--- src/rtl/mem_pkg.sv ---
// Shared types for the posted-write buffer: address/data words, buffer entry
// layout and the controller state encoding.
package mem_pkg;

  localparam int MEM_ADDR_W = 16;
  localparam int MEM_DATA_W = 16;

  typedef logic [MEM_ADDR_W-1:0] mem_addr_t;
  typedef logic [MEM_DATA_W-1:0] mem_word_t;

  typedef struct packed {
    mem_addr_t addr;
    mem_word_t data;
  } wbuf_entry_t;

  typedef enum logic [1:0] {
    IDLE  = 2'd0,
    DRAIN = 2'd1,
    READ  = 2'd2
  } wbuf_state_e;

endpackage

--- src/rtl/wbuf_fifo.sv ---
// Circular queue of posted writes with an associative lookup that returns the
// youngest queued entry whose address matches the lookup address.
module wbuf_fifo
  import mem_pkg::*;
#(
  parameter int DEPTH  = 4,
  parameter int ADDR_W = 16,
  parameter int DATA_W = 16
) (
  input  logic                       clk,
  input  logic                       i_rst_n,
  input  logic                       i_push,
  input  logic [ADDR_W-1:0]          i_push_addr,
  input  logic [DATA_W-1:0]          i_push_data,
  input  logic                       i_pop,
  output logic [ADDR_W-1:0]          o_head_addr,
  output logic [DATA_W-1:0]          o_head_data,
  input  logic [ADDR_W-1:0]          i_lookup_addr,
  output logic                       o_hit,
  output logic [DATA_W-1:0]          o_hit_data,
  output logic                       o_full,
  output logic                       o_empty,
  output logic [$clog2(DEPTH+1)-1:0] o_count
);

  localparam int PTR_W = $clog2(DEPTH);
  localparam int CNT_W = $clog2(DEPTH+1);

  typedef struct packed {
    logic [ADDR_W-1:0] addr;
    logic [DATA_W-1:0] data;
  } entry_t;

  entry_t             r_mem [DEPTH];
  logic [PTR_W-1:0]   r_rptr;
  logic [PTR_W-1:0]   r_wptr;
  logic [CNT_W-1:0]   r_count;
  logic [PTR_W-1:0]   w_idx;

  // Entry storage: written at the tail on every accepted push.
  always_ff @(posedge clk) begin
    if (i_push) begin
      r_mem[r_wptr] <= '{addr: i_push_addr, data: i_push_data};
    end
  end

  // Pointers and occupancy; a simultaneous push and pop leaves the count unchanged.
  always_ff @(posedge clk or negedge i_rst_n) begin
    if (!i_rst_n) begin
      r_rptr  <= '0;
      r_wptr  <= '0;
      r_count <= '0;
    end else begin
      if (i_push) r_wptr <= r_wptr + 1'b1;
      if (i_pop)  r_rptr <= r_rptr + 1'b1;
      case ({i_push, i_pop})
        2'b10:   r_count <= r_count + 1'b1;
        2'b01:   r_count <= r_count - 1'b1;
        default: r_count <= r_count;
      endcase
    end
  end

  // Walk oldest to youngest over live entries so the last match wins.
  always_comb begin
    o_hit      = 1'b0;
    o_hit_data = '0;
    w_idx      = '0;
    for (int i = 0; i < DEPTH; i++) begin
      w_idx = r_rptr + PTR_W'(i);
      if ((CNT_W'(i) < r_count) && (r_mem[w_idx].addr == i_lookup_addr)) begin
        o_hit      = 1'b1;
        o_hit_data = r_mem[w_idx].data;
      end
    end
  end

  assign o_head_addr = r_mem[r_rptr].addr;
  assign o_head_data = r_mem[r_rptr].data;
  assign o_full      = (r_count == CNT_W'(DEPTH));
  assign o_empty     = (r_count == '0);
  assign o_count     = r_count;

endmodule

--- src/rtl/mem_write_buffer.sv ---
// Posted-write buffer between the CPU port and memory. Writes are queued and
// drained in order; reads forward from the queue on a hit and otherwise go to
// memory ahead of pending drains.
module mem_write_buffer
  import mem_pkg::*;
#(
  parameter int DEPTH  = 4,
  parameter int ADDR_W = 16,
  parameter int DATA_W = 16
) (
  input  logic                       clk,
  input  logic                       reset,
  input  logic                       cpu_req,
  input  logic                       cpu_writeEnable,
  input  logic [ADDR_W-1:0]          cpu_address,
  input  logic [DATA_W-1:0]          cpu_dataToMemory,
  output logic                       cpu_ready,
  output logic                       cpu_rvalid,
  output logic [DATA_W-1:0]          cpu_dataFromMemory,
  output logic                       mem_req,
  output logic                       mem_writeEnable,
  output logic [ADDR_W-1:0]          mem_address,
  output logic [DATA_W-1:0]          mem_dataToMemory,
  input  logic                       mem_ack,
  input  logic [DATA_W-1:0]          mem_dataFromMemory,
  output logic                       buf_full,
  output logic                       buf_empty,
  output logic [$clog2(DEPTH+1)-1:0] buf_count
);

  wbuf_state_e       r_state;
  wbuf_state_e       w_state_next;
  logic              r_rvalid;
  logic [DATA_W-1:0] r_rdata;
  logic [ADDR_W-1:0] r_raddr;

  logic              w_push;
  logic              w_pop;
  logic              w_load_hit;
  logic              w_load_mem;
  logic              w_capture;
  logic              w_hit;
  logic [DATA_W-1:0] w_hit_data;
  logic [ADDR_W-1:0] w_head_addr;
  logic [DATA_W-1:0] w_head_data;
  logic              w_full;
  logic              w_empty;

  wbuf_fifo #(
    .DEPTH  (DEPTH),
    .ADDR_W (ADDR_W),
    .DATA_W (DATA_W)
  ) u_fifo (
    .clk           (clk),
    .i_rst_n       (reset),
    .i_push        (w_push),
    .i_push_addr   (cpu_address),
    .i_push_data   (cpu_dataToMemory),
    .i_pop         (w_pop),
    .o_head_addr   (w_head_addr),
    .o_head_data   (w_head_data),
    .i_lookup_addr (cpu_address),
    .o_hit         (w_hit),
    .o_hit_data    (w_hit_data),
    .o_full        (w_full),
    .o_empty       (w_empty),
    .o_count       (buf_count)
  );

  // Controller state register; reset abandons any outstanding memory access.
  always_ff @(posedge clk or negedge reset) begin
    if (!reset) r_state <= IDLE;
    else        r_state <= w_state_next;
  end

  // Next state, CPU handshake, queue push/pop and memory port drive.
  always_comb begin
    w_state_next     = r_state;
    cpu_ready        = 1'b0;
    w_push           = 1'b0;
    w_pop            = 1'b0;
    w_load_hit       = 1'b0;
    w_load_mem       = 1'b0;
    w_capture        = 1'b0;
    mem_req          = 1'b0;
    mem_writeEnable  = 1'b0;
    mem_address      = '0;
    mem_dataToMemory = '0;
    case (r_state)
      IDLE: begin
        if (cpu_req) begin
          if (cpu_writeEnable) begin
            cpu_ready = !w_full;
            w_push    = !w_full;
          end else begin
            cpu_ready = 1'b1;
            if (w_hit) w_load_hit = 1'b1;
            else       w_capture  = 1'b1;
          end
        end
        // A read miss takes the memory port before queued writes.
        if (w_capture)     w_state_next = READ;
        else if (!w_empty) w_state_next = DRAIN;
      end
      DRAIN: begin
        if (cpu_req && cpu_writeEnable && !w_full) begin
          cpu_ready = 1'b1;
          w_push    = 1'b1;
        end
        mem_req          = 1'b1;
        mem_writeEnable  = 1'b1;
        mem_address      = w_head_addr;
        mem_dataToMemory = w_head_data;
        if (mem_ack) begin
          w_pop        = 1'b1;
          w_state_next = IDLE;
        end
      end
      READ: begin
        mem_req     = 1'b1;
        mem_address = r_raddr;
        if (mem_ack) begin
          w_load_mem   = 1'b1;
          w_state_next = IDLE;
        end
      end
      default: w_state_next = IDLE;
    endcase
  end

  // Read-valid pulse follows a forwarded hit or a completed memory read.
  always_ff @(posedge clk or negedge reset) begin
    if (!reset) r_rvalid <= 1'b0;
    else        r_rvalid <= w_load_hit | w_load_mem;
  end

  // Miss address and returned read data are only meaningful with their qualifiers.
  always_ff @(posedge clk) begin
    if (w_capture)       r_raddr <= cpu_address;
    if (w_load_hit)      r_rdata <= w_hit_data;
    else if (w_load_mem) r_rdata <= mem_dataFromMemory;
  end

  assign cpu_rvalid         = r_rvalid;
  assign cpu_dataFromMemory = r_rdata;
  assign buf_full           = w_full;
  assign buf_empty          = w_empty;

endmodule

--- config.mk ---
export PLATFORM = asap7
export DESIGN_NAME = mem_write_buffer
export DESIGN_NICKNAME = d
export VERILOG_FILES = /design/src/rtl/mem_pkg.sv /design/src/rtl/wbuf_fifo.sv /design/src/rtl/mem_write_buffer.sv
export SDC_FILE = /design/constraint.sdc
export NUM_CORES = 1
export LEC_CHECK = 0
export BUFFER_PORTS_ARGS = -buffer_cell BUFx2_ASAP7_75t_R
export CAP_MARGIN = 30
export CORE_ASPECT_RATIO = 0.9
export CORE_MARGIN = 1
export CORE_UTILIZATION = 55
export CORNER = BC
export DETAILED_ROUTE_END_ITERATION = 6
export PLACE_DENSITY = 0.75
export SYNTH_ARGS = -nofsm -noshare
export SYNTH_HDL_FRONTEND = slang
export SYNTH_SLANG_ARGS = --single-unit
--- constraint.sdc ---
# times in ps, capacitances in fF
create_clock -name clk -period 395 [get_ports clk]
set_input_delay 19.75 -clock clk [delete_from_list [all_inputs] [get_ports clk]]
set_output_delay 19.75 -clock clk [all_outputs]
set_load 2 [all_outputs]
--- asap7_excerpts/config.mk ---
# Excerpt of asap7/config.mk
# The design's config.mk overrides what is set with ?=.
export DONT_USE_CELLS          = *x1p*_ASAP7* *xp*_ASAP7*
export DONT_USE_CELLS          += SDF* ICG*
export MIN_ROUTING_LAYER       ?= M2
export MIN_CLK_ROUTING_LAYER   ?= M4
export MAX_ROUTING_LAYER       ?= M7
--- asap7_excerpts/tech.lef ---
# Excerpt of asap7/lef/asap7_tech_1x_201209.lef
LAYER M2
  TYPE ROUTING ;
  DIRECTION HORIZONTAL ;
  WIDTH 0.018 ;
  PITCH 0.045 0.036 ;
END M2
LAYER M3
  TYPE ROUTING ;
  DIRECTION VERTICAL ;
  PITCH 0.036 ;
  WIDTH 0.018 ;
END M3
LAYER M4
  TYPE ROUTING ;
  DIRECTION HORIZONTAL ;
  PITCH 0.048 ;
  WIDTH 0.024 ;
END M4
LAYER M5
  TYPE ROUTING ;
  DIRECTION VERTICAL ;
  PITCH 0.048 ;
  WIDTH 0.024 ;
END M5
LAYER M6
  TYPE ROUTING ;
  DIRECTION HORIZONTAL ;
  PITCH 0.064 ;
  WIDTH 0.032 ;
END M6
LAYER M7
  TYPE ROUTING ;
  DIRECTION VERTICAL ;
  PITCH 0.064 ;
  WIDTH 0.032 ;
  TYPE ROUTING ;
  DIRECTION VERTICAL ;
END M7
# Excerpt of asap7/lef/asap7sc7p5t_28_R_1x_220121a.lef
SITE asap7sc7p5t
  CLASS CORE ;
  SIZE 0.054 BY 0.270 ;
END asap7sc7p5t
--- asap7_excerpts/setRC.tcl ---
# Excerpt of asap7/setRC.tcl
# Resistance in kohm and capacitance in fF, per um of wire. Final timing uses extracted values instead.
set_layer_rc -layer M2 -resistance 4.62311E-02 -capacitance 1.84542E-01
set_layer_rc -layer M3 -resistance 3.63251E-02 -capacitance 1.53955E-01
set_layer_rc -layer M4 -resistance 2.03083E-02 -capacitance 1.89434E-01
set_layer_rc -layer M5 -resistance 1.93005E-02 -capacitance 1.71593E-01
set_layer_rc -layer M6 -resistance 1.18619E-02 -capacitance 1.76146E-01
set_layer_rc -layer M7 -resistance 1.25311E-02 -capacitance 1.47030E-01
set_wire_rc -signal -resistance 3.23151E-02 -capacitance 1.73323E-01
set_wire_rc -clock -resistance 5.13971E-02 -capacitance 1.44549E-01
--- asap7_excerpts/cells.lib ---
/* Parts of the Liberty data used for synthesis and timing (excerpt, values as in the source). It
   holds, for a selection of cell families, the type with the most instances after synthesis (run
   1). It also covers part of the worst setup path after synthesis (run 1). Some of that path's arcs
   have their delay table, in full. Where several tables fit an arc's edges, the slowest sets its
   delay; tables that set no delay on this path are left out. All files have the units and
   conditions of the first. Other cells, attributes and tables are omitted. */
/* asap7/lib/NLDM/asap7sc7p5t_AO_RVT_FF_nldm_211120.lib.gz */
library (asap7sc7p5t_AO_RVT_FF_nldm_211120) {
  delay_model : table_lookup;
  capacitive_load_unit (1,ff);
  leakage_power_unit : "1pW";
  time_unit : "1ps";
  voltage_unit : "1V";
  nom_temperature : 0;
  nom_voltage : 0.77;
  operating_conditions (PVT_0P77V_0C) {
    process : 1;
    temperature : 0;
    voltage : 0.77;
  }
  cell (AO21x1_ASAP7_75t_R) {
    area : 0.08748;
    leakage_power () {
      value : 82.0151;
    }
    pin (Y) {
      direction : output;
      function : "(A1 * A2) + (B)";
    }
    pin (A1) {
      direction : input;
      capacitance : 0.620008;
    }
    pin (A2) {
      direction : input;
      capacitance : 0.634173;
    }
    pin (B) {
      direction : input;
      capacitance : 0.634463;
    }
  }
}
/* asap7/lib/NLDM/asap7sc7p5t_INVBUF_RVT_FF_nldm_220122.lib.gz */
library (asap7sc7p5t_INVBUF_RVT_FF_nldm_211120) {
  lu_table_template (delay_template_7x7_x1) {
    variable_1 : input_net_transition;
    variable_2 : total_output_net_capacitance;
  }
  cell (BUFx3_ASAP7_75t_R) {
    area : 0.08748;
    pin (Y) {
      direction : output;
      function : "A";
      timing () {
        related_pin : "A";
        timing_sense : positive_unate;
        timing_type : combinational;
        cell_fall (delay_template_7x7_x1) {
          index_1 ("5, 10, 20, 40, 80, 160, 320");
          index_2 ("1.44, 2.88, 5.76, 11.52, 23.04, 46.08, 92.16");
          values ( \
            "12.1753, 13.7857, 16.5021, 21.2998, 30.376, 48.2728, 83.9723", \
            "13.7892, 15.4008, 18.1104, 22.91, 31.9999, 49.9048, 85.5989", \
            "16.8735, 18.4813, 21.196, 26.0084, 35.091, 52.977, 88.6855", \
            "21.4569, 23.1935, 26.0286, 30.9357, 40.0614, 57.9568, 93.6266", \
            "27.9178, 29.7985, 32.795, 37.8172, 47.0131, 64.9496, 100.498", \
            "36.7644, 38.8452, 42.1467, 47.4446, 56.6964, 74.5096, 110.114", \
            "49.6091, 51.953, 55.6697, 61.3955, 71.0156, 88.8578, 124.479" \
          );
        }
      }
    }
    pin (A) {
      direction : input;
      capacitance : 0.693513;
    }
  }
}
/* asap7/lib/NLDM/asap7sc7p5t_OA_RVT_FF_nldm_211120.lib.gz */
library (asap7sc7p5t_OA_RVT_FF_nldm_211120) {
  lu_table_template (delay_template_7x7_x1) {
    variable_1 : input_net_transition;
    variable_2 : total_output_net_capacitance;
  }
  cell (OA222x2_ASAP7_75t_R) {
    area : 0.17496;
    pin (Y) {
      direction : output;
      function : "(A1 * B1 * C1) + (A1 * B1 * C2) + (A1 * B2 * C1) + (A1 * B2 * C2) + (A2 * B1 * C1) + (A2 * B1 * C2) + (A2 * B2 * C1) + (A2 * B2 * C2)";
      timing () {
        related_pin : "C2";
        timing_sense : positive_unate;
        timing_type : combinational;
        when : "(!A1 * A2 * !B1 * B2 * !C1)";
        cell_rise (delay_template_7x7_x1) {
          index_1 ("5, 10, 20, 40, 80, 160, 320");
          index_2 ("1.44, 2.88, 5.76, 11.52, 23.04, 46.08, 92.16");
          values ( \
            "26.2189, 29.3118, 34.3253, 42.9586, 58.7495, 89.3677, 150.219", \
            "27.0303, 30.117, 35.1369, 43.7705, 59.5708, 90.1899, 151.036", \
            "28.4742, 31.5548, 36.5748, 45.2276, 61.009, 91.6314, 152.484", \
            "30.8817, 33.9961, 39.0326, 47.6823, 63.4743, 94.0776, 154.92", \
            "34.7115, 37.8631, 43.0198, 51.7384, 67.6231, 98.3382, 159.186", \
            "40.2502, 43.5724, 48.8596, 57.6924, 73.6621, 104.404, 165.553", \
            "47.5671, 51.1502, 56.7552, 65.9046, 82.071, 112.902, 173.839" \
          );
        }
      }
    }
    pin (A1) {
      direction : input;
      capacitance : 0.652848;
    }
    pin (A2) {
      direction : input;
      capacitance : 0.609361;
    }
    pin (B1) {
      direction : input;
      capacitance : 0.608128;
    }
    pin (B2) {
      direction : input;
      capacitance : 0.56258;
    }
    pin (C1) {
      direction : input;
      capacitance : 0.611638;
    }
    pin (C2) {
      direction : input;
      capacitance : 0.578249;
    }
  }
}
/* asap7/lib/NLDM/asap7sc7p5t_SIMPLE_RVT_FF_nldm_211120.lib.gz */
library (asap7sc7p5t_SIMPLE_RVT_FF_nldm_250407) {
  lu_table_template (delay_template_7x7) {
    variable_1 : input_net_transition;
    variable_2 : total_output_net_capacitance;
  }
  cell (NOR2x1_ASAP7_75t_R) {
    area : 0.08748;
    cell_leakage_power : 45.8729;
    leakage_power () {
      value : 45.8729;
    }
    pin (Y) {
      direction : output;
      function : "(!A * !B)";
    }
    pin (A) {
      direction : input;
      capacitance : 1.08944;
    }
    pin (B) {
      direction : input;
      capacitance : 1.10419;
    }
  }
  cell (OR4x1_ASAP7_75t_R) {
    area : 0.10206;
    pin (Y) {
      direction : output;
      function : "(A) + (B) + (C) + (D)";
      timing () {
        related_pin : "D";
        timing_sense : positive_unate;
        timing_type : combinational;
        cell_fall (delay_template_7x7) {
          index_1 ("5, 10, 20, 40, 80, 160, 320");
          index_2 ("0.72, 1.44, 2.88, 5.76, 11.52, 23.04, 46.08");
          values ( \
            "25.4774, 28.3551, 33.0621, 40.9857, 55.1036, 82.0395, 135.341", \
            "26.2724, 29.148, 33.85, 41.7729, 55.8902, 82.8226, 136.125", \
            "27.7786, 30.6621, 35.3639, 43.2724, 57.4055, 84.3501, 137.654", \
            "30.1552, 33.0999, 37.8695, 45.8455, 59.9948, 86.9274, 140.229", \
            "33.5614, 36.5843, 41.473, 49.6212, 63.9987, 91.0379, 144.367", \
            "39.403, 42.5948, 47.7187, 56.1561, 70.6351, 97.8213, 151.307", \
            "50.4451, 53.9127, 59.4377, 68.282, 83.3181, 110.779, 164.325" \
          );
        }
      }
    }
    pin (A) {
      direction : input;
      capacitance : 0.65693;
    }
    pin (B) {
      direction : input;
      capacitance : 0.613645;
    }
    pin (C) {
      direction : input;
      capacitance : 0.612334;
    }
    pin (D) {
      direction : input;
      capacitance : 0.630443;
    }
  }
}
/* asap7/lib/NLDM/asap7sc7p5t_SEQ_RVT_FF_nldm_220123.lib */
library (asap7sc7p5t_SEQ_RVT_FF_nldm_220123) {
  cell (DFFHQNx1_ASAP7_75t_R) {
    area : 0.2916;
    leakage_power () {
      value : 150.698;
    }
    pin (QN) {
      direction : output;
      function : "IQN";
    }
    pin (CLK) {
      direction : input;
      capacitance : 0.52201;
    }
    pin (D) {
      direction : input;
      capacitance : 0.62135;
    }
    ff (IQN,IQNN) {
      clocked_on : "CLK";
      next_state : "!D";
    }
  }
}
After elaboration in Yosys (flattened, before gate mapping)
Memory sizes are Yosys's and may differ from the RTL's.
Cells that the tools add are included.
{"block": "word_totals", "regBits": 42, "mem_bits_rw": 128, "input_bits": 53, "output_inout_bits": 57, "word_cells": 83, "memories": 1}
{"name": "u_fifo.r_mem", "depth": 4, "word_bits": 32, "read_ports": 4, "rd_ports_with_merged_regs": 0, "write_ports": 1, "line_no": "wbuf_fifo.sv:34", "rtl": "entry_t r_mem [DEPTH];"}
{"block": "classes", "add_sub_neg": 6, "order_cmp": 4, "eq_ne": 11, "n_mux": 40, "bitwise_logic": 1, "reduce_logical": 13}
{"cell": "$mux W16", "count": 7}
{"cell": "$eq A16 B16 Y1", "count": 4}
{"cell": "$pmux W16 S2", "count": 1}
{"cell": "$mux W1", "count": 25}
{"cell": "$logic_and A1 B1 Y1", "count": 6}
{"cell": "$lt A1 B3 Y1 const A", "count": 2}
{"cell": "$lt A2 B3 Y1 const A", "count": 2}
{"cell": "$mux W2", "count": 3}
{"cell": "$pmux W3 S2", "count": 1}
{"cell": "$add A2 B1 Y2 const B", "count": 2}
{"cell": "$add A2 B2 Y2 const B", "count": 2}
{"cell": "$eq A2 B1 Y1 const B", "count": 2}
{"cell": "$eq A2 B2 Y1 const B", "count": 2}
{"cell": "$pmux W1 S2", "count": 2}
{"cell": "$pmux W2 S2", "count": 1}
{"cell": "$reduce_bool A2 Y1", "count": 2}
{"cell": "$add A3 B1 Y3 const B", "count": 1}
{"cell": "$eq A3 B3 Y1 const B", "count": 1}
{"cell": "$logic_not A3 Y1", "count": 1}
{"cell": "$ne A3 B2 Y1 const B", "count": 1}
{"cell": "$sub A3 B1 Y3 const B", "count": 1}
{"cell": "$logic_not A2 Y1", "count": 1}
{"cell": "$ne A2 B1 Y1 const B", "count": 1}
{"cell": "$reduce_and A2 Y1", "count": 1}
{"cell": "other kinds (3)", "count": 3}

Longest topological paths before layout
Gate-level depths: netlist (run 1).
An unclocked memory read counts as a cell.
{"block": "depth", "ltp_word": 13, "depth_mapped": 15, "depth_no_buf": 10}

By module
Synthesis (run 1) repeated with hierarchy kept, for this count alone.
{"block": "hier_totals", "hier_cells": 1518, "area_unflattened_um2": 184.233}
{"mod": "wbuf_fifo", "instances": 1, "cells_each": 1268, "area_each_um2": 150.189, "seq_area_each_um2": 39.978}
{"mod": "mem_write_buffer", "instances": 1, "cells_each": 250, "area_each_um2": 34.044, "seq_area_each_um2": 10.468}

Worst setup path before layout (run 1)
OpenSTA, ideal clock, no wires.
{"block": "synth_timing", "path_kind": "flip-flop to flip-flop", "startpoint": "reg u_fifo.r_rptr[1]", "endpoint": "reg r_rdata[10] (netlist: cpu_dataFromMemory[10])", "arrival_time_ps": 315.7, "required_time_ps": 379.9, "setup_slack_ps": 64.3, "path_stages_with_launch": 13, "synth_period_minus_slack_ps": 330.7, "cell_sequence": "DFFASRHQNx1 INVx1 BUFx2 BUFx3 OA211x2 OA21x2 OR4x1 OR4x1 OR3x1 NAND2x2 BUFx2 OA222x2 OA21x2"}
{"block": "synth_via", "elab_chain_len": 12}
{"item": "from (decl)", "line_no": "wbuf_fifo.sv:35", "rtl": "logic [PTR_W-1:0] r_rptr;"}
{"item": "from (signal assigned)", "line_no": "wbuf_fifo.sv:55", "rtl": "if (i_pop) r_rptr <= r_rptr + 1'b1;"}
{"item": "$add A2 B1 Y2 / $mem_v2 Z4 W32 (equally long branches)"}
{"item": "$mem_v2 Z4 W32 (*)"}
{"item": "$eq A16 B16 Y1 / $logic_and A1 B1 Y1 (equally long branches)", "line_no": "wbuf_fifo.sv:71", "rtl": "if ((CNT_W'(i) < r_count) && (r_mem[w_idx].addr == i_lookup_addr)) begin"}
{"item": "$logic_and A1 B1 Y1 / $mux W1 (equally long branches)", "line_no": "wbuf_fifo.sv:71"}
{"item": "$mux W1 (3 in a row)", "line_no": "wbuf_fifo.sv:71"}
{"item": "$mux W1", "line_no": "mem_write_buffer.sv:97", "rtl": "if (w_hit) w_load_hit = 1'b1;"}
{"item": "$mux W1", "line_no": "mem_write_buffer.sv:92", "rtl": "if (cpu_writeEnable) begin"}
{"item": "$mux W1", "line_no": "mem_write_buffer.sv:91", "rtl": "if (cpu_req) begin"}
{"item": "$mux W1", "line_no": "mem_write_buffer.sv:89", "rtl": "case (r_state)"}
{"item": "$mux W16 / $reduce_bool A2 Y1 (equally long branches)"}
{"item": "to (signal assigned)", "line_no": "mem_write_buffer.sv:140", "rtl": "if (w_load_hit) r_rdata <= w_hit_data;"}
{"item": "to (signal assigned)", "line_no": "mem_write_buffer.sv:141", "rtl": "else if (w_load_mem) r_rdata <= mem_dataFromMemory;"}
{"item": "to (decl)", "line_no": "mem_write_buffer.sv:34", "rtl": "logic [DATA_W-1:0] r_rdata;"}
Every way passes the cells marked *; elsewhere a longest branch is shown, timed or not.
A chain may end at the register's enable or synchronous reset.

Worst setup path after layout (run 1)
{"block": "layout_timing", "startpoint": "reg u_fifo.r_rptr[1]", "endpoint": "reg r_rdata[11] (netlist: cpu_dataFromMemory[11])"}
The elaborated chain is that of the path after synthesis.

Cells and area after synthesis (run 1), for the excerpt's cell types
{"cell": "AO21x1", "count": 293, "total_area_um2": 25.632}
{"cell": "NOR2x1", "count": 204, "total_area_um2": 17.846}
{"cell": "DFFHQNx1", "count": 160, "total_area_um2": 46.656}
{"cell": "OA222x2", "count": 16, "total_area_um2": 2.799}
{"cell": "BUFx3", "count": 10, "total_area_um2": 0.875}
{"cell": "OR4x1", "count": 9, "total_area_um2": 0.919}
{"cell": "types not in the excerpt (35)", "count": 806, "total_area_um2": 81.546}
{"cell": "total", "count": 1498, "total_area_um2": 176.272}

Cell delays on the worst setup path before layout (run 1)
OpenSTA, ideal clock, no wires.
{"block": "synth_path_start", "path_kind": "flip-flop to flip-flop", "launch_clk_at_ps": 0.0}
{"cell": "DFFASRHQNx1", "pins": "CLK to QN", "edge_in_out": "rise to rise", "input_transition_ps": 0.0, "fanout": 5, "load_fF": 2.86, "arc_delay_ps": 44.7, "t_out_ps": 44.7}
{"cell": "INVx1", "pins": "A to Y", "edge_in_out": "rise to fall", "input_transition_ps": 27.3, "fanout": 6, "load_fF": 2.91, "arc_delay_ps": 16.0, "t_out_ps": 60.7}
{"cell": "BUFx2", "pins": "A to Y", "edge_in_out": "fall to fall", "input_transition_ps": 20.1, "fanout": 10, "load_fF": 4.78, "arc_delay_ps": 22.9, "t_out_ps": 83.6}
{"cell": "BUFx3", "pins": "A to Y", "edge_in_out": "fall to fall", "input_transition_ps": 15.2, "fanout": 10, "load_fF": 8.64, "arc_delay_ps": 22.1, "t_out_ps": 105.7}
{"cell": "OA211x2", "pins": "C to Y", "edge_in_out": "fall to fall", "input_transition_ps": 17.5, "fanout": 2, "load_fF": 2.01, "arc_delay_ps": 32.3, "t_out_ps": 138.0}
{"cell": "OA21x2", "pins": "A2 to Y", "edge_in_out": "fall to fall", "input_transition_ps": 12.7, "fanout": 1, "load_fF": 0.63, "arc_delay_ps": 17.7, "t_out_ps": 155.7}
{"cell": "OR4x1", "pins": "D to Y", "edge_in_out": "fall to fall", "input_transition_ps": 6.1, "fanout": 1, "load_fF": 0.66, "arc_delay_ps": 25.4, "t_out_ps": 181.1}
{"cell": "OR4x1", "pins": "A to Y", "edge_in_out": "fall to fall", "input_transition_ps": 9.6, "fanout": 2, "load_fF": 1.63, "arc_delay_ps": 26.2, "t_out_ps": 207.3}
{"cell": "OR3x1", "pins": "A to Y", "edge_in_out": "fall to fall", "input_transition_ps": 14.6, "fanout": 2, "load_fF": 2.79, "arc_delay_ps": 27.1, "t_out_ps": 234.4}
{"cell": "NAND2x2", "pins": "B to Y", "edge_in_out": "fall to rise", "input_transition_ps": 18.6, "fanout": 9, "load_fF": 5.17, "arc_delay_ps": 16.0, "t_out_ps": 250.4}
{"cell": "BUFx2", "pins": "A to Y", "edge_in_out": "rise to rise", "input_transition_ps": 20.9, "fanout": 10, "load_fF": 5.74, "arc_delay_ps": 23.6, "t_out_ps": 274.1}
{"cell": "OA222x2", "pins": "C2 to Y", "edge_in_out": "rise to rise", "input_transition_ps": 20.1, "fanout": 1, "load_fF": 0.65, "arc_delay_ps": 26.8, "t_out_ps": 300.9}
{"cell": "OA21x2", "pins": "A2 to Y", "edge_in_out": "rise to rise", "input_transition_ps": 8.8, "fanout": 1, "load_fF": 0.62, "arc_delay_ps": 14.8, "t_out_ps": 315.7}
{"block": "synth_capture", "arrival_time_ps": 315.7, "required_time_ps": 379.9, "setup_slack_ps": 64.3}

==> impl_metrics.ini, run 1 <==
[run_status]
status = finished, violations left
violations = setup timing

[detailed_routing]
vias_per_cell = 7.42
wirelength_um = 3960
drt_iter0_drc = 276
drc = 0
wl_m2_um = 1730
wl_m3_um = 1520
wl_per_cell_um = 2.18
final_antenna_net_count = 0
via_count = 13482
wl_m4_um = 643
drtPass1Iterations = 4

[setup_path]
crit_slowest_cell = OA211x2
ff2ff_setup_slack_ps = -3
r2r_start = u_fifo.r_rptr[1]
cp_slowest_stage_delay_ps = 59
path_buf_inv = 2
worstReg2RegEnd = cpu_dataFromMemory[11]
setup.worst_path.class = reg2reg
ff2ff_path_depth = 10
crit_chain = BUFx6f > OA211x2 > OR3x1 > AO21x1 > OR5x1 > OR4x1 > OA31x2 > AO31x2 > BUFx3 > OA21x2
end_kind = flop
cp-start-kind = flop
crit_cells = 10
cp_data_required_time_ps = 456
crit_family = compound AO/OA/AOI/OAI gates
worstPathArrival_ps = 459
cp_max_fo = 76

[synthesis]
ys_seq_area_share_pct = 28.6
yosysMostFrequentCell = AO21x1
synth_top_area_cell = DFFHQNx1
ys_ff_latch = 170
async_reset_ff_share_pct = 5.88
yosysUniqueCellTypes = 41
avgSynthCellArea_um2 = 0.118
synth_top_area_share_pct = 26.5
synth_area_um2 = 176
synthTopCellsByCount = 293 x AO21x1, 204 x NOR2x1, 160 x DFFHQNx1, 128 x NAND2x1, 104 x OA21x2
synth_cells = 1498
synth_area_leaders = DFFHQNx1 26%, AO21x1 15%, NOR2x1 10%
synth_warnings = 1
synth_flop_cell = DFFHQNx1

[timing]
grt_setup_unrepaired = false
relSlewSlack_pct = 57.7
period_share_pct = 101
drv_slew = 0
holdWs_ps = 4.14
tightest_slew_ps = 135
finalSetupViolations = 7
fin_worst_skew_ps = 4.56
min_period_ps = 398
hold_viol = 0
max_freq_ghz = 2.51
fin_ws_ps = -3.03

[finish]
layoutNonFillerInstCount = 1816
final_area_um2 = 198
syn_to_final_growth_pct = 12.1
drive_gt1_share_pct = 39.3
fin_nets = 1732
antenna_cells = 0

[power]
worst_ir_drop_vdd_v = 0.0101
powerDensity_nw_per_um2 = 31800
p_leak_uw = 0.125

[clocking]
cts_made_buffers = 17
clk_pin_slew_ps = 14
cts_htree_levels = 4
clock_path_buffers = 2
clk_latency_ps = 66
numClockSinks = 170
cts_tree = done
cts-root-buf = BUFx4

[hold_path]
hp-start = mem_ack
holdPathStages = 5
holdPathEnd = r_state[0]
min_path_type = in2reg

[global_routing]
overflow = 0
grtUsageTotal_pct = 11.9
grt_pass1_vias = 11481
grt_max_degree = 81
grt_pass1_wl_um = 6060

[placed_design]
dp_hpwl_um = 2810
dp_cells = 1641
gp_congestion = 0.605
numPortBuffers = 109
place_area_um2 = 181

[flow_run]
maxCapViolCount = 0

[floorplanning]
ioPinCount = 110
die_h_um = 19.0
dieArea_um2 = 396
die_w_um = 20.9
rows = 62
core_area_um2 = 315
start_util_pct = 56.0
==> timing repair <==
action | in CTS | in global routing
setup buffers | 0 | 0
endpoints found under the hold margin | 174 | 0
gates resized for setup | 0 | 0
hold buffers | 142 | 0
==> logic make-up (layout without fill, tap and decap cells) <==
kind of cell	after synthesis	after routing	share of synthesized area, %
AOI/OAI and AO/OA	540	540	31.6
and+or+nand+nor	496	496	25.0
buffers and inverters	223	408	8.57
DFF	170	170	28.6
xor gates and xnor gates	68	68	6.19
other	1	10	0.0248
==> cell usage in the layout (no fill, tap or decap), types with 8 or more instances in the layout <==
cell	netlist	final
INVx1	94	94
AND3x1	30	26
NAND2x1	128	128
NOR2x1	204	204
BUFx6f	9	11
OR4x1	9	9
BUFx2	101	251
XOR2x2	31	31
DFFHQNx1	160	160
OA21x2	104	104
OA222x2	16	16
AO21x1	293	293
BUFx3	10	18
AND2x2	97	97
TIEHIx1	1	10
DFFASRHQNx1	10	10
OAI21x1	12	12
BUFx10	0	16
OR3x1	13	13
OAI22x1	8	8
XNOR2x2	37	37
AOI21x1	31	31
OA211x2	49	49
==> tightest hold or removal path: stages <==
cell and delay [ps]:
BUFx2 10, BUFx2 11, BUFx2 12, INVx1 9, AO32x1 20
==> final cells by class <==
type                    instances  area, um2
repair buffers                281       21.7
well taps                     124       3.62
multi-input cells            1104        111
clock inverters                10       1.25
tie cells                      10      0.437
flip-flops and latches        170       50.4
clock buffers                  22       5.23
inverters                      95       4.18
fillers                      1667        117
==> metal layers <==
| layer | vias up | track usage (%) | share of wire (%) |
|---|---|---|---|
| M4 | 82 | 5.36 | 16 |
| M5 | 0 | 1.95 | 1.7 |
| M2 | 7108 | 33.2 | 44 |
| M3 | 892 | 18.7 | 38 |
| M7 | - | 0 | 0 |
| M6 | 0 | 0 | 0 |
| M1 | 5400 | - | - |
==> registers in the layout, summed over array words and instances, names as in the netlist <==
name                count
r_state                 2
cpu_rvalid              1
r_raddr                16
u_fifo.r_wptr           2
u_fifo.r_mem          128
u_fifo.o_count          3
u_fifo.r_rptr           2
cpu_dataFromMemory     16
==> how the worst max path moves through the flow <==
stage,to,from,slack (ps)
after floorplan,cpu_dataFromMemory[10],u_fifo.r_rptr[1],64
after global placement,cpu_dataFromMemory[11],u_fifo.r_rptr[1],38
after detailed placement,cpu_dataFromMemory[3],u_fifo.r_rptr[1],34
after CTS,r_state[0],u_fifo.r_rptr[1],32
after global routing,r_state[0],u_fifo.r_rptr[1],18
final,cpu_dataFromMemory[11],u_fifo.r_rptr[1],-3
==> power by group <==
part / internal [uW] / switching [uW] / leakage (uW)
clock: 400 / 287 / 0.00596
combinational: 2110 / 1860 / 0.0932
sequential: 1270 / 356 / 0.0256
total: 3780 / 2500 / 0.125
==> per-stage QoR <==
stage / total power, uW / setup TNS [ps] / util [%] / worst slack, ps
CTS: 6240 / 0 / 62.7 / 32.3
detailed placement: 5500 / 0 / 57.4 / 34.1
finish: 6280 / -15.9 / 62.8 / -3.03
global route: 6460 / 0 / 62.8 / 18.0
floorplan: 5070 / 0 / - / 64.3
global placement: 5470 / 0 / 57.4 / 37.6
Note: power is estimated with default switching activity, not from simulation.
==> inputs of run 2 (changes only) <==
- MAX_ROUTING_LAYER: default -> M5
==> impl_metrics.ini, run 2 (synthesis results as in run 1) <==
[clocking]
cts_tree = done
clk_pin_slew_ps = 17
cts.repair.resized = 0
cts-root-buf = BUFx4
cts_made_buffers = 17
clock_path_buffers = 2
cts_htree_levels = 4
numClockSinks = 170
postCtsSetupRepairBufs = 0
clk_latency_ps = 67
ctsHoldBuffers = 140

[detailed_routing]
drt_iter0_drc = 334
final_antenna_net_count = 0
wl_m2_um = 1750
wl_m3_um = 1610
wl_m4_um = 665
vias_per_cell = 7.49
drc = 0
drtPass1Iterations = 5
wirelength_um = 4080
via_count = 13603
wl_per_cell_um = 2.25

[floorplanning]
core_area_um2 = 315
die_w_um = 20.9
dieArea_um2 = 396
rows = 62
die_h_um = 19.0
start_util_pct = 56.0
ioPinCount = 110

[timing]
grt_setup_unrepaired = false
period_share_pct = 106
fin_ws_ps = -25.2
relSlewSlack_pct = 40.6
max_freq_ghz = 2.38
finalSetupViolations = 30
drv_slew = 0
hold_viol = 0
tightest_slew_ps = 190
min_period_ps = 420
holdWs_ps = 2.02
fin_worst_skew_ps = 5.53

[finish]
antenna_cells = 0
top_register = u_fifo.r_mem
syn_to_final_growth_pct = 13.1
n_fill_cell = 1654
fin_nets = 1731
layoutNonFillerInstCount = 1815
largest_register_ffs = 128
drive_gt1_share_pct = 39.3
layout_commonest_cell = AO21x1
fin_util_pct = 63.4
layout_common_cells = 293 x AO21x1, 250 x BUFx2, 204 x NOR2x1

[setup_path]
r2r_start = u_fifo.r_rptr[1]
setup.worst_path.class = reg2reg
worstReg2RegEnd = r_state[0]
ff2ff_path_depth = 11
cp_max_fo = 74
worstPathArrival_ps = 470
cp-start-kind = flop
ff2ff_setup_slack_ps = -25
end_kind = flop
cp_data_required_time_ps = 445

[placed_design]
numPortBuffers = 109
gp_congestion = 0.696
dp_hpwl_um = 2870
dp_cells = 1641
dp_slack_ps = 28.0

[power]
worst_ir_drop_vdd_v = 0.0109
powerDensity_nw_per_um2 = 31500
p_leak_uw = 0.124
power.total_uw = 6280

[global_routing]
grt_max_degree = 130
grt_pass1_vias = 11512
overflow = 0
grtUsageTotal_pct = 15.9
grt_pass1_wl_um = 6170

[run_status]
violations = setup timing
status = finished, violations left

[hold_path]
hp-start = cpu_address[0]
holdPathEnd = r_raddr[0]
min_path_type = in2reg
holdPathStages = 4

[flow_run]
maxCapViolCount = 0
[run 2: cell types whose count changed in the layout (fill, tap and decap cells not counted), moves of 2 or more]
cell | before | now
BUFx6f | 11 | 13
BUFx3 | 18 | 16
INVx5 | 4 | 1
CKINVDCx8 | 0 | 5
INVx3 | 3 | 1
BUFx24 | 4 | 1
CKINVDCx5p33 | 1 | 3
[run 2: worst max-delay path, stage by stage, from the launching register on]
cell         delay (ps)
DFFASRHQNx1          47
BUFx6f               25
OA211x2              67
AO21x1               18
XOR2x2               18
OR5x1                31
OR4x1                31
BUFx3                26
NAND2x2              33
OR5x1                25
BUFx2                13
AO32x1               18
[run 2: cell type report]
cell class / instances / area, um2 / area share (%)
multi-input combinational: 1104 / 111 / 55.6
sequential: 170 / 50.4 / 25.3
timing repair buffer: 280 / 21.8 / 10.9
clock inverter: 14 / 4.30 / 2.16
inverter: 95 / 4.18 / 2.10
clock buffer: 18 / 3.81 / 1.91
tap: 124 / 3.62 / 1.81
tie: 10 / 0.437 / 0.219
[run 2: where the power goes]
part	switching (uW)	internal (uW)
Sequential	356	1270
Clock	337	318
Combinational	1880	2120
Total	2570	3710
[run 2: worst max path at each step]
stage,startpoint,end,slack [ps],cells after the start
floorplan,u_fifo.r_rptr[1],cpu_dataFromMemory[10],64,12
global placement,u_fifo.r_rptr[1],cpu_dataFromMemory[4],30,11
detailed placement,u_fifo.r_rptr[1],cpu_dataFromMemory[9],28,10
CTS,u_fifo.r_rptr[0],r_state[0],24,13
global route,u_fifo.r_rptr[1],r_state[0],4,11
finish,u_fifo.r_rptr[1],r_state[0],-25,11
[run 2: per-stage QoR]
stage                     TNS, ps  cell area (um2)
after global routing            0              199
after floorplan                 0              177
after detailed placement        0              181
final                        -392              199
after CTS                       0              199
after global placement          0              181
[run 2: per-layer routing]
metal	global-route usage [%]	up-vias	share of wire, %
M4	5.11	74	16
M6	-	0	0
M7	-	-	0
M5	2.07	0	1.6
M1	-	5398	-
M3	19.3	906	39
M2	34.2	7225	43
==> inputs of run 3 (changes only) <==
--- a/config.mk
+++ b/config.mk
@@ -14,2 +14,3 @@
 export DETAILED_ROUTE_END_ITERATION = 6
+export GPL_TIMING_DRIVEN = 0
 export MAX_ROUTING_LAYER = M5
==> constraint.sdc (replaced) <==
# times in ps, capacitances in fF
create_clock -name clk -period 395 [get_ports clk]
set_input_delay 59.25 -clock clk [delete_from_list [all_inputs] [get_ports clk]]
set_output_delay 59.25 -clock clk [all_outputs]
set_load 2 [all_outputs]
==> impl_metrics.ini, run 3 (synthesis results as in run 1) <==
[run_status]
status = finished clean

[hold_path]
min_path_type = in2async

[timing]
fin_worst_skew_ps = 5.29
grt_setup_unrepaired = false
finalSetupViolations = 0
holdWs_ps = 6.43
relSlewSlack_pct = 81.1
max_freq_ghz = 2.62
setup_tns_ps = 0
tightest_slew_ps = 60.4
min_period_ps = 382
drv_slew = 0
hold_viol = 0
period_share_pct = 96.6

[global_routing]
overflow = 0
grt_pass1_vias = 12154
grt_pass1_wl_um = 6900
grtUsageTotal_pct = 18.3
grt_max_degree = 20

[clocking]
cts_tree = done
cts_made_buffers = 17
numClockSinks = 170
cts-root-buf = BUFx4
clock_path_buffers = 2
clk_pin_slew_ps = 16
cts_htree_levels = 4
clk_latency_ps = 66

[power]
p_leak_uw = 0.123
worst_ir_drop_vdd_v = 0.00965
switching_share_pct = 41.4
p_int_uw = 3720
power_frac_comb_pct = 64.5
powerDensity_nw_per_um2 = 32700
p_switching_uw = 2630
seqPwrFrac_pct = 26.0
p_clk_share_pct = 9.6

[placed_design]
numPortBuffers = 101
gp_congestion = 0.770
dp_hpwl_um = 3630
place_area_um2 = 188

[finish]
multi_input_area_um2 = 111
fin_nets = 1678
syn_to_final_growth_pct = 10.2
antenna_cells = 0
largest_register_ffs = 128
seq_area_um2 = 50.4
top_register = u_fifo.r_mem
final_area_um2 = 194
n_fill_cell = 1738
layout_commonest_cell = AO21x1
layout_common_cells = 293 x AO21x1, 204 x NOR2x1, 194 x BUFx2
drive_gt1_share_pct = 37.1

[setup_path]
cp_data_required_time_ps = 452
worstReg2RegEnd = cpu_dataFromMemory[6]
worstPathArrival_ps = 438
end_kind = flop
cp-start-kind = flop
r2r_start = u_fifo.r_rptr[1]
ff2ff_path_depth = 12
cp_max_fo = 10
setup.worst_path.class = reg2reg
ff2ff_setup_slack_ps = 13

[detailed_routing]
wirelength_um = 4710
vias_per_cell = 8.07
drt_iter0_drc = 422
drtPass1Iterations = 4
drc = 0
via_count = 14228
final_antenna_net_count = 0
wl_per_cell_um = 2.67

[floorplanning]
die_w_um = 20.9
core_area_um2 = 315
start_util_pct = 56.0
rows = 62
die_h_um = 19.0
dieArea_um2 = 396
ioPinCount = 110

[flow_run]
maxCapViolCount = 0
## run 3: cell types whose count changed in the layout (fill, tap and decap cells not counted), sizes merged
cell     delta
CKINVDC     -6
INV         +5
BUF        -52
## run 3: how the worst max path moves through the flow
stage / from / endpoint / slack [ps] / cells past startpoint
6_report: u_fifo.r_rptr[1] / cpu_dataFromMemory[6] / 13 / 12
2_1_floorplan: u_fifo.r_rptr[1] / cpu_dataFromMemory[10] / 64 / 12
5_1_grt: u_fifo.r_rptr[0] / mem_dataToMemory[12] / 3 / 11
4_1_cts: u_fifo.r_rptr[0] / mem_dataToMemory[10] / 3 / 11
3_3_place_gp: u_fifo.r_rptr[1] / cpu_dataFromMemory[6] / 20 / 12
3_5_place_dp: u_fifo.r_rptr[1] / cpu_dataFromMemory[7] / 20 / 12
## run 3: cell type report
type	count	share of cell area, %
Clock buffer	19	2.00
Tap cell	124	1.86
Inverter	95	2.15
Buffer	125	5.59
Timing Repair Buffer	102	3.83
Sequential cell	170	26.0
Multi-Input combinational cell	1104	57.0
Tie cell	10	0.225
Clock inverter	13	1.40
## run 3: per-stage QoR
step	cells	total power, uW	util, %	setup slack (ps)
after floorplan	1507	5070	-	64.3
after global placement	1732	5660	59.6	20.3
after detailed placement	1732	5690	59.6	20.1
after CTS	1762	6290	61.7	2.62
after global routing	1762	6510	61.7	3.18
final	1762	6340	61.7	13.3
## run 3: what timing repair did
action	CTS	global route
setup endpoints to repair	19	19
hold buffers	1	0
gates resized for setup	2	7
setup buffers	0	0
pin swaps	0	0
hold endpoints to repair	10	0
## run 3: layer usage
layer | routed length [um] | share of wire, % | GRT usage [%]
M7 | 0 | 0 | -
M3 | 1920 | 41 | 23.7
M2 | 1940 | 41 | 38.6
M6 | 0 | 0 | -
M5 | 94 | 2.0 | 2.61
M4 | 755 | 16 | 4.56
## run 3: worst max-delay path, stage by stage (launching register included)
cell and delay (ps):
DFFASRHQNx1 55, INVx1 23, BUFx2 30, BUFx3 26, OA211x2 37, OA21x2 18, OR4x1 26, OR4x1 27
OR3x1 29, NAND2x2 21, BUFx2 28, OA222x2 29, OA21x2 16
## run 3: power by group through the flow
stage	Combinational (uW)	Clock, uW	Sequential (uW)
floorplan	3480	0	1600
global placement	4000	0	1660
detailed placement	4030	0	1660
CTS	4040	609	1640
global route	4210	630	1670
finish	4090	607	1650
